`config.mk`:
```
export PLATFORM = ihp-sg13g2
export DESIGN_NAME = pipeline_inverse_flat
export DESIGN_NICKNAME = d
export VERILOG_FILES = /design/src/rtl/pipeline_inverse_if.sv /design/src/rtl/pipeline_inverse.sv /design/src/flat_wrapper.sv
export SDC_FILE = /design/constraint.sdc
export NUM_CORES = 1
export LEC_CHECK = 0
export BUFFER_PORTS_ARGS = -buffer_cell sg13g2_buf_2
export CAP_MARGIN = 15
export CORE_UTILIZATION = 58
export DETAILED_ROUTE_END_ITERATION = 8
export PLACE_DENSITY_LB_ADDON = 0.1
export SLEW_MARGIN = 20
export SYNTH_ARGS = -nofsm -noshare
export SYNTH_HDL_FRONTEND = slang
export SYNTH_SLANG_ARGS = --single-unit
```
`constraint.sdc`:
```
create_clock -name clk -period 1.68 [get_ports clk]
set_input_delay 0.252 -clock clk [delete_from_list [all_inputs] [get_ports clk]]
set_output_delay 0.252 -clock clk [all_outputs]
set_load 0.01 [all_outputs]
```
`src/rtl/pipeline_inverse_if.sv`:
```
`default_nettype none
// ============================================================================
// Module      : pipeline_inverse_if
// Description : Request/response bundle between a requester and the
//               pipeline_inverse search engine.
// Revision    : 1.0 - initial release
// ============================================================================
interface pipeline_inverse_if #(
    parameter int WIDTH = 8
);
    logic             start;
    logic [WIDTH-1:0] in;
    logic             busy;
    logic             done;
    logic             found;
    logic [WIDTH-1:0] out;

    modport master (
        output start,
        output in,
        input  busy,
        input  done,
        input  found,
        input  out
    );

    modport slave (
        input  start,
        input  in,
        output busy,
        output done,
        output found,
        output out
    );
endinterface
`default_nettype wire

```
`src/rtl/pipeline_inverse.sv`:
```
`default_nettype none
// ============================================================================
// Module      : pipeline_inverse
// Description : Recovers the smallest X with (2*X^2 + 2) mod 2^WIDTH == Y by
//               an ascending search, one candidate per clock, multiplier-free.
// Revision    : 1.0 - initial release
// ============================================================================
module pipeline_inverse #(
    parameter int WIDTH = 8
) (
    input  wire                 clk,
    input  wire                 rst_n,
    pipeline_inverse_if.slave   bus
);

    localparam logic [1:0] c_st_idle   = 2'd0;
    localparam logic [1:0] c_st_search = 2'd1;
    localparam logic [1:0] c_st_report = 2'd2;

    localparam logic [WIDTH-1:0] c_one  = {{(WIDTH-1){1'b0}}, 1'b1};
    localparam logic [WIDTH-1:0] c_f0   = {{(WIDTH-2){1'b0}}, 2'b10};
    localparam logic [WIDTH-1:0] c_xmax = {WIDTH{1'b1}};

    logic [1:0]       r_state;
    logic [1:0]       w_state_nxt;
    logic [WIDTH-1:0] r_x;
    logic [WIDTH-1:0] r_f;
    logic [WIDTH-1:0] r_y;
    logic [WIDTH-1:0] r_out;
    logic             r_found;

    logic             w_match;
    logic             w_last;
    logic [WIDTH-1:0] w_step;
    logic             w_busy;
    logic             w_done;

    assign w_match = (r_f == r_y);
    assign w_last  = (r_x == c_xmax);
    // f(X+1) - f(X) = 4X + 2, truncated to WIDTH bits
    assign w_step  = {r_x[WIDTH-3:0], 2'b10};

    always_ff @(posedge clk or negedge rst_n) begin
        if (!rst_n) begin
            r_state <= c_st_idle;
        end else begin
            r_state <= w_state_nxt;
        end
    end

    always_comb begin
        w_state_nxt = r_state;
        case (r_state)
            c_st_idle: begin
                if (bus.start) begin
                    w_state_nxt = c_st_search;
                end
            end
            c_st_search: begin
                if (w_match || w_last) begin
                    w_state_nxt = c_st_report;
                end
            end
            c_st_report: begin
                w_state_nxt = c_st_idle;
            end
            default: begin
                w_state_nxt = c_st_idle;
            end
        endcase
    end

    always_comb begin
        w_busy = 1'b0;
        w_done = 1'b0;
        case (r_state)
            c_st_search: w_busy = 1'b1;
            c_st_report: w_done = 1'b1;
            default: begin
                w_busy = 1'b0;
                w_done = 1'b0;
            end
        endcase
    end

    // Result registers hold their last value until the next search reports.
    always_ff @(posedge clk or negedge rst_n) begin
        if (!rst_n) begin
            r_x     <= '0;
            r_f     <= '0;
            r_y     <= '0;
            r_out   <= '0;
            r_found <= 1'b0;
        end else begin
            case (r_state)
                c_st_idle: begin
                    if (bus.start) begin
                        r_y <= bus.in;
                        r_x <= '0;
                        r_f <= c_f0;
                    end
                end
                c_st_search: begin
                    if (w_match) begin
                        r_out   <= r_x;
                        r_found <= 1'b1;
                    end else if (w_last) begin
                        r_out   <= '0;
                        r_found <= 1'b0;
                    end else begin
                        r_x <= r_x + c_one;
                        r_f <= r_f + w_step;
                    end
                end
                default: begin
                end
            endcase
        end
    end

    assign bus.busy  = w_busy;
    assign bus.done  = w_done;
    assign bus.found = r_found;
    assign bus.out   = r_out;

endmodule
`default_nettype wire

```
`src/flat_wrapper.sv`:
```
// flat-port wrapper written by rule: the top's interface ports become plain ports
module pipeline_inverse_flat 
#(
    parameter int WIDTH = 8
)
  (clk, rst_n, bus_start, bus_in, bus_busy, bus_done, bus_found, bus_out);
  pipeline_inverse_if #(.WIDTH(WIDTH)) bus_i ();
  input  wire clk;
  input  wire rst_n;
  input wire logic [$bits(bus_i.start)-1:0] bus_start;
  input wire logic [$bits(bus_i.in)-1:0] bus_in;
  output wire logic [$bits(bus_i.busy)-1:0] bus_busy;
  output wire logic [$bits(bus_i.done)-1:0] bus_done;
  output wire logic [$bits(bus_i.found)-1:0] bus_found;
  output wire logic [$bits(bus_i.out)-1:0] bus_out;
  assign bus_i.start = bus_start;
  assign bus_i.in = bus_in;
  assign bus_busy = bus_i.busy;
  assign bus_done = bus_i.done;
  assign bus_found = bus_i.found;
  assign bus_out = bus_i.out;
  pipeline_inverse #(.WIDTH(WIDTH)) u_core (.clk(clk), .rst_n(rst_n), .bus(bus_i));
endmodule
```
`ihp-sg13g2_excerpts/config.mk`:
```
# Some lines of ihp-sg13g2/config.mk
# The design's config.mk overrides what is set with ?=.
export DONT_USE_CELLS += \
sg13g2_lgcp_1 \
sg13g2_sighold \
sg13g2_slgcp_1 \
sg13g2_dfrbp_2
export MIN_ROUTING_LAYER    ?= Metal2
export MAX_ROUTING_LAYER    ?= Metal5
```
`ihp-sg13g2_excerpts/tech.lef`:
```
# Some lines of ihp-sg13g2/lef/sg13g2_tech.lef
LAYER Metal2
  TYPE ROUTING ;
  DIRECTION VERTICAL ;
  PITCH 0.48 ;
  WIDTH 0.20 ;
END Metal2
LAYER Metal3
  TYPE ROUTING ;
  DIRECTION HORIZONTAL ;
  PITCH 0.42 ;
  WIDTH 0.20 ;
END Metal3
LAYER Metal4
  TYPE ROUTING ;
  DIRECTION VERTICAL ;
  PITCH 0.48 ;
  WIDTH 0.20 ;
END Metal4
LAYER Metal5
  TYPE ROUTING ;
  DIRECTION HORIZONTAL ;
  PITCH 0.42 ;
  WIDTH 0.20 ;
END Metal5
# Some lines of ihp-sg13g2/lef/sg13g2_stdcell.lef
SITE CoreSite
  CLASS CORE ;
  SIZE 0.48 BY 3.78 ;
END CoreSite
```
`ihp-sg13g2_excerpts/setRC.tcl`:
```
# Some lines of ihp-sg13g2/setRC.tcl
# kohm/um and pF/um, for estimates until the routed wires are extracted.
set_layer_rc -layer Metal2 -resistance 2.53519E-03 -capacitance 1.69121E-04
set_layer_rc -layer Metal3 -resistance 1.54329E-03 -capacitance 1.82832E-04
set_layer_rc -layer Metal4 -resistance 6.31424E-04 -capacitance 1.66454E-04
set_layer_rc -layer Metal5 -resistance 6.84051E-04 -capacitance 8.57431E-05
set_wire_rc -signal -resistance 2.07259E-03 -capacitance 1.73072E-04
set_wire_rc -clock -resistance 2.48603E-03 -capacitance 1.44812E-04
```
`ihp-sg13g2_excerpts/cells.lib`:
```
/* Parts of the Liberty data used for synthesis and timing (excerpt, values as in the source). It
   holds, for a selection of cell families, the type with the most instances after synthesis (run
   1). Some cells of the worst setup path after layout (run 1) are included. Some of that path's
   arcs have their delay table, in full. Other cells, attributes and tables are omitted. */
/* ihp-sg13g2/lib/sg13g2_stdcell_typ_1p20V_25C.lib */
library (sg13g2_stdcell_typ_1p20V_25C) {
  delay_model : table_lookup;
  capacitive_load_unit (1,pf);
  leakage_power_unit : "1pW";
  time_unit : "1ns";
  voltage_unit : "1V";
  nom_temperature : 25;
  nom_voltage : 1.2;
  operating_conditions (sg13g2_stdcell_typ_1p20V_25C) {
    process : 1;
    temperature : 25;
    voltage : 1.2;
  }
  lu_table_template (TIMING_DELAY_7x7ds1) {
    variable_1 : input_net_transition;
    variable_2 : total_output_net_capacitance;
  }
  cell (sg13g2_a21o_1) {
    area : 12.7008;
    cell_leakage_power : 158.296;
    pin (X) {
      direction : "output";
      function : "((A1*A2)+B1)";
    }
    pin (A1) {
      direction : "input";
      capacitance : 0.00271758;
    }
    pin (A2) {
      direction : "input";
      capacitance : 0.00280734;
    }
    pin (B1) {
      direction : "input";
      capacitance : 0.00263163;
    }
  }
  cell (sg13g2_buf_2) {
    area : 9.072;
    pin (X) {
      direction : "output";
      function : "A";
      timing () {
        related_pin : "A";
        timing_sense : positive_unate;
        timing_type : combinational;
        cell_rise (TIMING_DELAY_7x7ds1) {
          index_1 ("0.0186, 0.0966, 0.174, 0.3294, 0.6408, 1.263, 2.5074");
          index_2 ("0.001, 0.0468, 0.078, 0.1296, 0.216, 0.36, 0.6");
          values ( \
            "0.0560683, 0.126202, 0.169967, 0.241918, 0.362315, 0.562233, 0.895548", \
            "0.0935084, 0.164723, 0.20844, 0.280341, 0.400506, 0.601202, 0.934418", \
            "0.117733, 0.190429, 0.234213, 0.306203, 0.42641, 0.626761, 0.960431", \
            "0.152792, 0.229717, 0.272788, 0.344359, 0.46425, 0.664215, 0.997503", \
            "0.200937, 0.287749, 0.330368, 0.401223, 0.520785, 0.719891, 1.05289", \
            "0.26609, 0.368462, 0.411913, 0.48229, 0.601108, 0.800279, 1.13212", \
            "0.354724, 0.48041, 0.528316, 0.600564, 0.719995, 0.917843, 1.24889" \
          );
        }
      }
    }
    pin (A) {
      direction : "input";
      capacitance : 0.00261926;
    }
  }
  cell (sg13g2_dfrbpq_1) {
    area : 48.9888;
    cell_leakage_power : 510.516;
    pin (Q) {
      direction : "output";
      function : "IQ";
    }
    pin (CLK) {
      direction : "input";
      capacitance : 0.00276968;
    }
    pin (D) {
      direction : "input";
      capacitance : 0.00141962;
    }
    pin (RESET_B) {
      direction : "input";
      capacitance : 0.00508666;
    }
    ff (IQ,IQN) {
      clear : "RESET_B'";
      clocked_on : "CLK";
      next_state : "D";
    }
  }
  cell (sg13g2_inv_1) {
    area : 5.4432;
    cell_leakage_power : 63.0032;
    pin (Y) {
      direction : "output";
      function : "!(A)";
    }
    pin (A) {
      direction : "input";
      capacitance : 0.00286745;
    }
  }
  cell (sg13g2_nand4_1) {
    area : 10.8864;
    pin (Y) {
      direction : "output";
      function : "!(A*B*C*D)";
      timing () {
        related_pin : "C";
        timing_sense : negative_unate;
        timing_type : combinational;
        cell_fall (TIMING_DELAY_7x7ds1) {
          index_1 ("0.0186, 0.0966, 0.174, 0.3294, 0.6408, 1.263, 2.5074");
          index_2 ("0.001, 0.0234, 0.039, 0.0648, 0.108, 0.18, 0.3");
          values ( \
            "0.0791897, 0.257114, 0.379621, 0.581898, 0.920276, 1.48483, 2.42468", \
            "0.10484, 0.287102, 0.410026, 0.612881, 0.951772, 1.51633, 2.45636", \
            "0.122763, 0.31317, 0.436788, 0.639716, 0.978718, 1.5433, 2.48382", \
            "0.149237, 0.359991, 0.487556, 0.692292, 1.03187, 1.59691, 2.53813", \
            "0.184844, 0.43981, 0.57861, 0.793643, 1.13878, 1.70466, 2.64554", \
            "0.231357, 0.56474, 0.728882, 0.968928, 1.3381, 1.91894, 2.86522", \
            "0.305536, 0.750595, 0.96008, 1.24848, 1.67121, 2.30329, 3.28792" \
          );
        }
      }
    }
    pin (A) {
      direction : "input";
      capacitance : 0.00287103;
    }
    pin (B) {
      direction : "input";
      capacitance : 0.00301034;
    }
    pin (C) {
      direction : "input";
      capacitance : 0.00302907;
    }
    pin (D) {
      direction : "input";
      capacitance : 0.00299934;
    }
  }
  cell (sg13g2_nor4_2) {
    area : 21.7728;
    pin (Y) {
      direction : "output";
      function : "!(A+B+C+D)";
      timing () {
        related_pin : "D";
        timing_sense : negative_unate;
        timing_type : combinational;
        cell_fall (TIMING_DELAY_7x7ds1) {
          index_1 ("0.0186, 0.0966, 0.174, 0.3294, 0.6408, 1.263, 2.5074");
          index_2 ("0.001, 0.0468, 0.078, 0.1296, 0.216, 0.36, 0.6");
          values ( \
            "0.023581, 0.0761434, 0.110627, 0.167645, 0.263054, 0.422073, 0.687013", \
            "0.047281, 0.122949, 0.160202, 0.218223, 0.313635, 0.47254, 0.737584", \
            "0.0596324, 0.158041, 0.201597, 0.26487, 0.362754, 0.521926, 0.786741", \
            "0.0744208, 0.210536, 0.266184, 0.342578, 0.452531, 0.618445, 0.884084", \
            "0.0919074, 0.287068, 0.363486, 0.464605, 0.601624, 0.793689, 1.07719", \
            "0.108219, 0.390456, 0.50106, 0.640738, 0.827229, 1.07294, 1.41183", \
            "0.114653, 0.515168, 0.6792, 0.885989, 1.14629, 1.48738, 1.93068" \
          );
        }
      }
    }
    pin (A) {
      direction : "input";
      capacitance : 0.00575888;
    }
    pin (B) {
      direction : "input";
      capacitance : 0.00571716;
    }
    pin (C) {
      direction : "input";
      capacitance : 0.00567206;
    }
    pin (D) {
      direction : "input";
      capacitance : 0.00553397;
    }
  }
}
```
# Use of the excerpt's cells after synthesis (run 1)
# synth_cells_by_type
cell	count	total_area_um2
dfrbpq_1	34	1665.6
inv_1	16	87.1
a21o_1	12	152.4
nand4_1	5	54.4
nor4_2	2	43.5
buf_2	1	9.1
other types (22)	113	1253.3
all cells	183	3265.5

# Slew, load and delay along the final worst setup path (run 1)
# Loads are pin plus wire capacitance. Wire resistance can move a delay away from a plain table lookup.
# layout_path_start
path_kind	register to register
launch_clk_at_ns	0.2219
# layout_path_arcs
cell	pins	edges	wire_delay_in_ns	in_slew_ns	fanout	load_pF	cell_delay_ns
dfrbpq_1	CLK->Q	rise->rise	0.0000	0.0433	7	0.0358	0.2678
xor2_1	A->X	rise->rise	0.0006	0.1504	1	0.0080	0.1673
nor4_2	D->Y	rise->fall	0.0001	0.0992	3	0.0138	0.0689
a221oi_1	A2->Y	fall->rise	0.0002	0.0495	6	0.0267	0.3596
buf_2	A->X	rise->rise	0.0004	0.3850	8	0.0313	0.2132
nand4_1	C->Y	rise->fall	0.0003	0.0816	1	0.0055	0.1362
a21o_1	A1->X	fall->fall	0.0001	0.1058	1	0.0039	0.1326
nand4_1	B->Y	fall->rise	0.0000	0.0312	1	0.0021	0.0391
# layout_capture
t_arrival_ns	1.6082
required_time_ns	1.7818
setup_slack_ns	0.1736

==> flow_metrics.py, run 1 <==
metrics = {
    "status": {
        "status": "complete, no violations",
    },
    "route": {
        "vias": 1509,
        "viasPerCell": 6.62,
        "ant_nets": 0,
        "drt_wl_total_mm": 5.76,
        "firstDrtPassIters": 4,
        "drt_iter0_markers": 125,
        "metal4_length_um": 261,
        "drc": 0,
        "wl_metal3_mm": 2.49,
        "wl_per_cell_um": 25.3,
        "metal2Wirelength_mm": 3.01,
    },
    "finish": {
        "nets": 235,
        "drive_gt1_frac": 0.149,
        "final_common_cell": "dfrbpq_1",
        "mostFrequentLayoutCells": "dfrbpq_1 (34), inv_1 (22), buf_2 (22), buf_1 (20)",
        "final_util": 0.676,
        "fill_cells": 251,
        "regArea_um2": 1670,
        "multi_input_area_um2": 1350,
        "num_antenna_cells": 0,
        "area_growth_pct": 10.6,
    },
    "cts": {
        "postCtsSetupBuffers": 0,
        "clockRootBuffer": "buf_4",
        "cts_buffer_depth": 2,
        "ctsResizeCount": 0,
        "h-tree-depth": 3,
        "cts_tree": "done",
        "cts.sinks": 34,
        "clk_latency_ns": 0.22,
        "ctsHoldBuffers": 0,
        "path_clk_slew_ns": 0.04,
        "numCtsBuffers": 9,
    },
    "placed_design": {
        "place_congestion": 0.475,
        "dp_hpwl_mm": 4.47,
        "io_buffer_count": 21,
    },
    "pwr": {
        "leakagePower_nw": 129,
        "ir_drop_mv": 9.47,
        "power_density_nw_per_um2": 871,
    },
    "job": {
        "cap_viol_max_count": 0,
    },
    "setup_path": {
        "start_kind": "flop",
        "crit_fanout": 8,
        "path_class": "reg2reg",
        "critPathArrivalTime_ns": 1.61,
        "required_ns": 1.78,
        "end_kind": "flop",
    },
    "sta": {
        "max_freq_mhz": 664,
        "setup_viol_count_final": 0,
        "skew_ns": 0.00567,
        "drv_fanout": 0,
        "slew_headroom": 0.846,
        "post-route-period-util": 0.897,
        "final.setup.tns_ns": 0,
        "hold_viol": 0,
        "drv_slew": 0,
        "fin_crit_ns": 1.51,
        "worstMarginPinSlew_ns": 0.385,
        "grt_setup_unrepaired": "no",
    },
    "synthesis": {
        "syn_nets": 194,
        "ys.warnings.count": 1,
        "synthesis.area_um2": 3270,
        "synthDistinctLibCells": 28,
        "netlist_instances": 183,
        "ys_seq_area_frac": 0.510,
        "syn_area_per_cell_um2": 17.8,
        "yosys_register_bits": 34,
    },
    "floorplan": {
        "core_um2": 5340,
        "taps": 0,
        "die_y_um": 110,
        "fp-row-count": 19,
        "start_util": 0.611,
        "dieArea_um2": 12100,
        "die_w_um": 110,
        "io_pins": 22,
    },
    "global_route": {
        "grt_max_degree": 9,
        "antenna_found_initial": 0,
        "overflow": 0,
        "gr-usage-all-layers": 0.0719,
        "grt_pass1_vias": 1547,
        "grt_pass1_wl_mm": 9.72,
    },
    "min_path": {
        "hold_class": "in2reg",
    },
}
-- power breakdown --
group | switching (W) | internal, W
Sequential | 0.000174 | 0.00152
Clock | 0.000201 | 0.000207
Combinational | 0.000543 | 0.000500
Total | 0.000918 | 0.00223
-- per-stage QoR --
stage / hold WS [ns] / area (µm²) / power [W] / setup slack [ns] / instances
after global routing: 0.205 / 3610 / 0.00333 / 0.0300 / 228
after detailed placement: 0.308 / 3450 / 0.00274 / 0.181 / 213
after CTS: 0.215 / 3610 / 0.00315 / 0.155 / 228
after global placement: 0.298 / 3450 / 0.00269 / 0.271 / 213
after floorplan: 0.282 / 3270 / 0.00251 / 0.370 / 183
final: 0.221 / 3610 / 0.00315 / 0.174 / 228
-- area by class of cell --
type,count,area share
inverter,16,0.0241
clock buffer,9,0.0362
timing repair buffer,42,0.0954
clock inverter,6,0.00904
multi-input combinational,121,0.374
sequential,34,0.461
-- cell usage after synthesis, drive strengths merged --
master  number  area (µm²)
or3          1        12.7
nor2        13        98.0
inv         16        87.1
dfrbpq      34        1670
a221oi       3        43.5
a22oi       12         130
a21o        12         152
nor2b        1        9.07
o21ai       12         109
nand3        5        45.4
nand2        7        50.8
nand3b       1        12.7
nor3         7        63.5
mux2         9         163
xnor2        2        29.0
and4         3        43.5
buf         12         161
nor4         2        43.5
nand2b       6        54.4
or2          1        9.07
a21oi        8        72.6
nand4        5        54.4
xor2         8         116
and3         3        38.1
-- critical path, cell delays in order (launching register included) --
cell and delay, ns:
dfrbpq_1 0.27, xor2_1 0.17, nor4_2 0.07, a221oi_1 0.36, buf_2 0.21, nand4_1 0.14, a21o_1 0.13, nand4_1 0.04
-- worst paths after layout --
kind | from | to | slack, ns | cells past startpoint
max | u_core.r_f[7]$_DFFE_PN0P_ | u_core.r_f[7]$_DFFE_PN0P_ | 0.17 | 7
min | bus_in[3] | u_core.r_y[3]$_DFFE_PN0P_ | 0.22 | 2
max reg2reg | u_core.r_f[7]$_DFFE_PN0P_ | u_core.r_f[7]$_DFFE_PN0P_ | 0.17 | 7
min reg2reg | u_core.bus.found$_DFFE_PN0P_ | u_core.bus.found$_DFFE_PN0P_ | 0.32 | 1
max in group asynchronous | rst_n | u_core.r_f[1]$_DFFE_PN0P_ | 1.11 | 2
min in group asynchronous | rst_n | u_core.bus.out[4]$_DFFE_PN0P_ | 0.26 | 1
-- flip-flops by register name, indices dropped and copies added, names as in the netlist --
signal and cells:
u_core.r_f 7, u_core.r_state 2, u_core.r_x 8, u_core.r_y 8
u_core.bus.out 8, u_core.bus.found 1
-- routing by layer --
metal   up-vias  global-route usage  part of all wire
Metal3       55               0.110              0.43
Metal2      685               0.186              0.52
Metal1      769                   -                 -
Metal5        -                   0                 0
Metal4        0             0.00199             0.045
-- cells by family after synthesis --
family / count (synthesis) / share of synthesized area
compound gates: 47 / 0.155
xor+xnor: 10 / 0.0445
buf+inv: 28 / 0.0761
flops: 34 / 0.510
mux: 9 / 0.0500
simple gates: 55 / 0.164
No activity file was read; power rests on OpenSTA's default activity.
==> inputs of run 2 (changes only) <==
--- a/config.mk
+++ b/config.mk
@@ -5,9 +5,10 @@
 export SDC_FILE = /design/constraint.sdc
 export NUM_CORES = 1
 export LEC_CHECK = 0
+export ABC_AREA = 1
 export BUFFER_PORTS_ARGS = -buffer_cell sg13g2_buf_2
 export CAP_MARGIN = 15
-export CORE_UTILIZATION = 58
+export CORE_UTILIZATION = 55
 export DETAILED_ROUTE_END_ITERATION = 8
 export PLACE_DENSITY_LB_ADDON = 0.1
 export SLEW_MARGIN = 20
==> flow_metrics.py, run 2 <==
metrics = {
    "synthesis": {
        "synthDistinctLibCells": 24,
        "netlist.area_leader.share": 0.560,
        "netlist_instances": 174,
        "yosys_register_bits": 34,
        "yosys-top-cells-count": "dfrbpq_1 (34), nand2_1 (33), inv_1 (19)",
        "ys.flop_type": "dfrbpq_1",
        "ys_seq_area_frac": 0.560,
        "ys.warnings.count": 1,
        "post-synth-top-count-cell": "dfrbpq_1",
        "syn_nets": 185,
        "syn_area_per_cell_um2": 17.1,
        "synth_area_leaders": "dfrbpq_1 (56%), nand2_1 (8.1%), o21ai_1 (5.2%)",
        "synthesis.area_um2": 2970,
        "yosysTopAreaCell": "dfrbpq_1",
    },
    "setup_path": {
        "crit_buf_inv": 1,
        "crit_fanout": 7,
        "required_ns": 1.78,
        "end_kind": "flop",
        "slowest_delay_ns": 0.25,
        "slowest_stage": "dfrbpq_1",
        "cp_cell_sequence": "nand2_2 > nor2_2 > nand2_2 > nor2_2 > nand2_2 > nor2_2 > nand2_2 > nand2_2 > nor2_2 > nor2_2 > buf_1 > a21oi_1 > o21ai_1",
        "path_class": "reg2reg",
        "critPathTopFamily": "simple AND/OR/NAND/NOR gates",
        "critPathArrivalTime_ns": 1.57,
        "start_kind": "flop",
    },
    "pwr": {
        "p_sw_w": 0.000831,
        "ir_drop_mv": 9.04,
        "leakagePower_nw": 135,
        "p_sw_frac": 0.282,
        "p_int_w": 0.00212,
        "clockPowerShare": 0.136,
        "power_density_nw_per_um2": 877,
        "power_frac_seq": 0.580,
        "combPwrFrac": 0.284,
    },
    "floorplan": {
        "fp-row-count": 19,
        "io_pins": 22,
        "die_w_um": 109,
        "taps": 0,
        "core_um2": 5240,
        "start_util": 0.567,
        "dieArea_um2": 11800,
        "die_y_um": 109,
    },
    "global_route": {
        "overflow": 0,
        "grt_pass1_vias": 1327,
        "grt_max_degree": 9,
        "antenna_found_initial": 0,
        "gr-usage-all-layers": 0.0643,
        "grt_pass1_wl_mm": 8.32,
    },
    "status": {
        "status": "complete, no violations",
    },
    "cts": {
        "cts.sinks": 34,
        "clockRootBuffer": "buf_4",
        "clk_latency_ns": 0.22,
        "postCtsSetupBuffers": 0,
        "cts_buffer_depth": 2,
        "path_clk_slew_ns": 0.04,
        "ctsResizeCount": 0,
        "numCtsBuffers": 9,
        "cts_tree": "done",
        "ctsHoldBuffers": 0,
        "h-tree-depth": 3,
    },
    "route": {
        "wl_per_cell_um": 22.5,
        "vias": 1263,
        "viasPerCell": 5.85,
        "drc": 0,
        "ant_nets": 0,
        "drt_wl_total_mm": 4.86,
        "firstDrtPassIters": 4,
        "drt_iter0_markers": 84,
    },
    "placed_design": {
        "place_congestion": 0.474,
        "dp_hpwl_mm": 3.72,
        "io_buffer_count": 21,
        "place_inst": 201,
    },
    "finish": {
        "nets": 223,
        "final_common_cell": "dfrbpq_1",
        "mostFrequentLayoutCells": "dfrbpq_1 (34), nand2_1 (33), inv_1 (25), buf_2 (21), o21ai_1 (17)",
        "finalNonFillerCells": 216,
        "num_antenna_cells": 0,
        "drive_gt1_frac": 0.208,
        "area_growth_pct": 13.1,
    },
    "sta": {
        "hold_viol": 0,
        "drv_slew": 0,
        "drv_fanout": 0,
        "skew_ns": 0.00431,
        "post-route-period-util": 0.877,
        "setup_viol_count_final": 0,
        "worstMarginPinSlew_ns": 0.250,
        "grt_setup_unrepaired": "no",
        "final.setup.tns_ns": 0,
        "fin_crit_ns": 1.47,
        "max_freq_mhz": 679,
        "slew_headroom": 0.900,
    },
    "min_path": {
        "hold_class": "in2reg",
    },
    "job": {
        "cap_viol_max_count": 0,
    },
}
==> run 2: power by group through the flow <==
stage / sequential (W) / clock [W] / combinational (W)
2_1_floorplan: 0.00168 / 0 / 0.000621
6_report: 0.00171 / 0.000402 / 0.000837
3_5_place_dp: 0.00172 / 0 / 0.000827
4_1_cts: 0.00171 / 0.000411 / 0.000842
3_3_place_gp: 0.00171 / 0 / 0.000793
5_1_grt: 0.00175 / 0.000446 / 0.000954
==> run 2: cell type report <==
| class | count | area [µm²] |
|---|---|---|
| fillers | 272 | 1880 |
| flip-flops and latches | 34 | 1670 |
| multi-input cells | 116 | 1160 |
| repair buffers | 30 | 256 |
| clock buffers | 9 | 131 |
| inverters | 21 | 122 |
| clock inverters | 6 | 32.7 |
==> run 2: cells by family (layout without fill, tap and decap cells) <==
kind of cell,Yosys count,in the layout,share of synthesized area
AO/OA/AOI/OAI,29,29,0.0940
XOR/XNOR,10,10,0.0488
buffers and inverters,24,66,0.0507
flip-flops,34,34,0.560
multiplexers,8,8,0.0488
AND/OR/NAND/NOR,69,69,0.197
==> run 2: per-stage QoR <==
| stage | hold slack (ns) | area (µm²) | worst slack (ns) | utilization | total power (W) |
|---|---|---|---|---|---|
| final | 0.218 | 3360 | 0.207 | 0.642 | 0.00295 |
| after global routing | 0.195 | 3360 | 0.0843 | 0.642 | 0.00315 |
| after CTS | 0.208 | 3360 | 0.219 | 0.642 | 0.00297 |
| after detailed placement | 0.281 | 3200 | 0.239 | 0.610 | 0.00255 |
| after global placement | 0.278 | 3200 | 0.278 | 0.610 | 0.00250 |
| after floorplan | 0.294 | 2970 | 0.498 | - | 0.00230 |
==> run 2: final timing paths <==
kind / endpoint / slack [ns] / cells after the start / from
max in group asynchronous: u_core.r_x[4]$_DFFE_PN0P_ / 1.10 / 2 / rst_n
max reg2reg: u_core.r_x[2]$_DFFE_PN0P_ / 0.21 / 13 / u_core.r_x[0]$_DFFE_PN0P_
min reg2reg: u_core.bus.out[4]$_DFFE_PN0P_ / 0.29 / 2 / u_core.bus.out[4]$_DFFE_PN0P_
min: u_core.r_y[5]$_DFFE_PN0P_ / 0.22 / 2 / bus_in[5]
max: u_core.r_x[2]$_DFFE_PN0P_ / 0.21 / 13 / u_core.r_x[0]$_DFFE_PN0P_
min in group asynchronous: u_core.r_y[6]$_DFFE_PN0P_ / 0.26 / 1 / rst_n
==> run 2: per-layer routing <==
metal / track usage / wire (µm) / up-vias
Metal5: 0 / 0 / -
Metal4: 0 / 152 / 0
Metal3: 0.0904 / 2110 / 25
Metal2: 0.179 / 2590 / 565
Metal1: - / - / 673
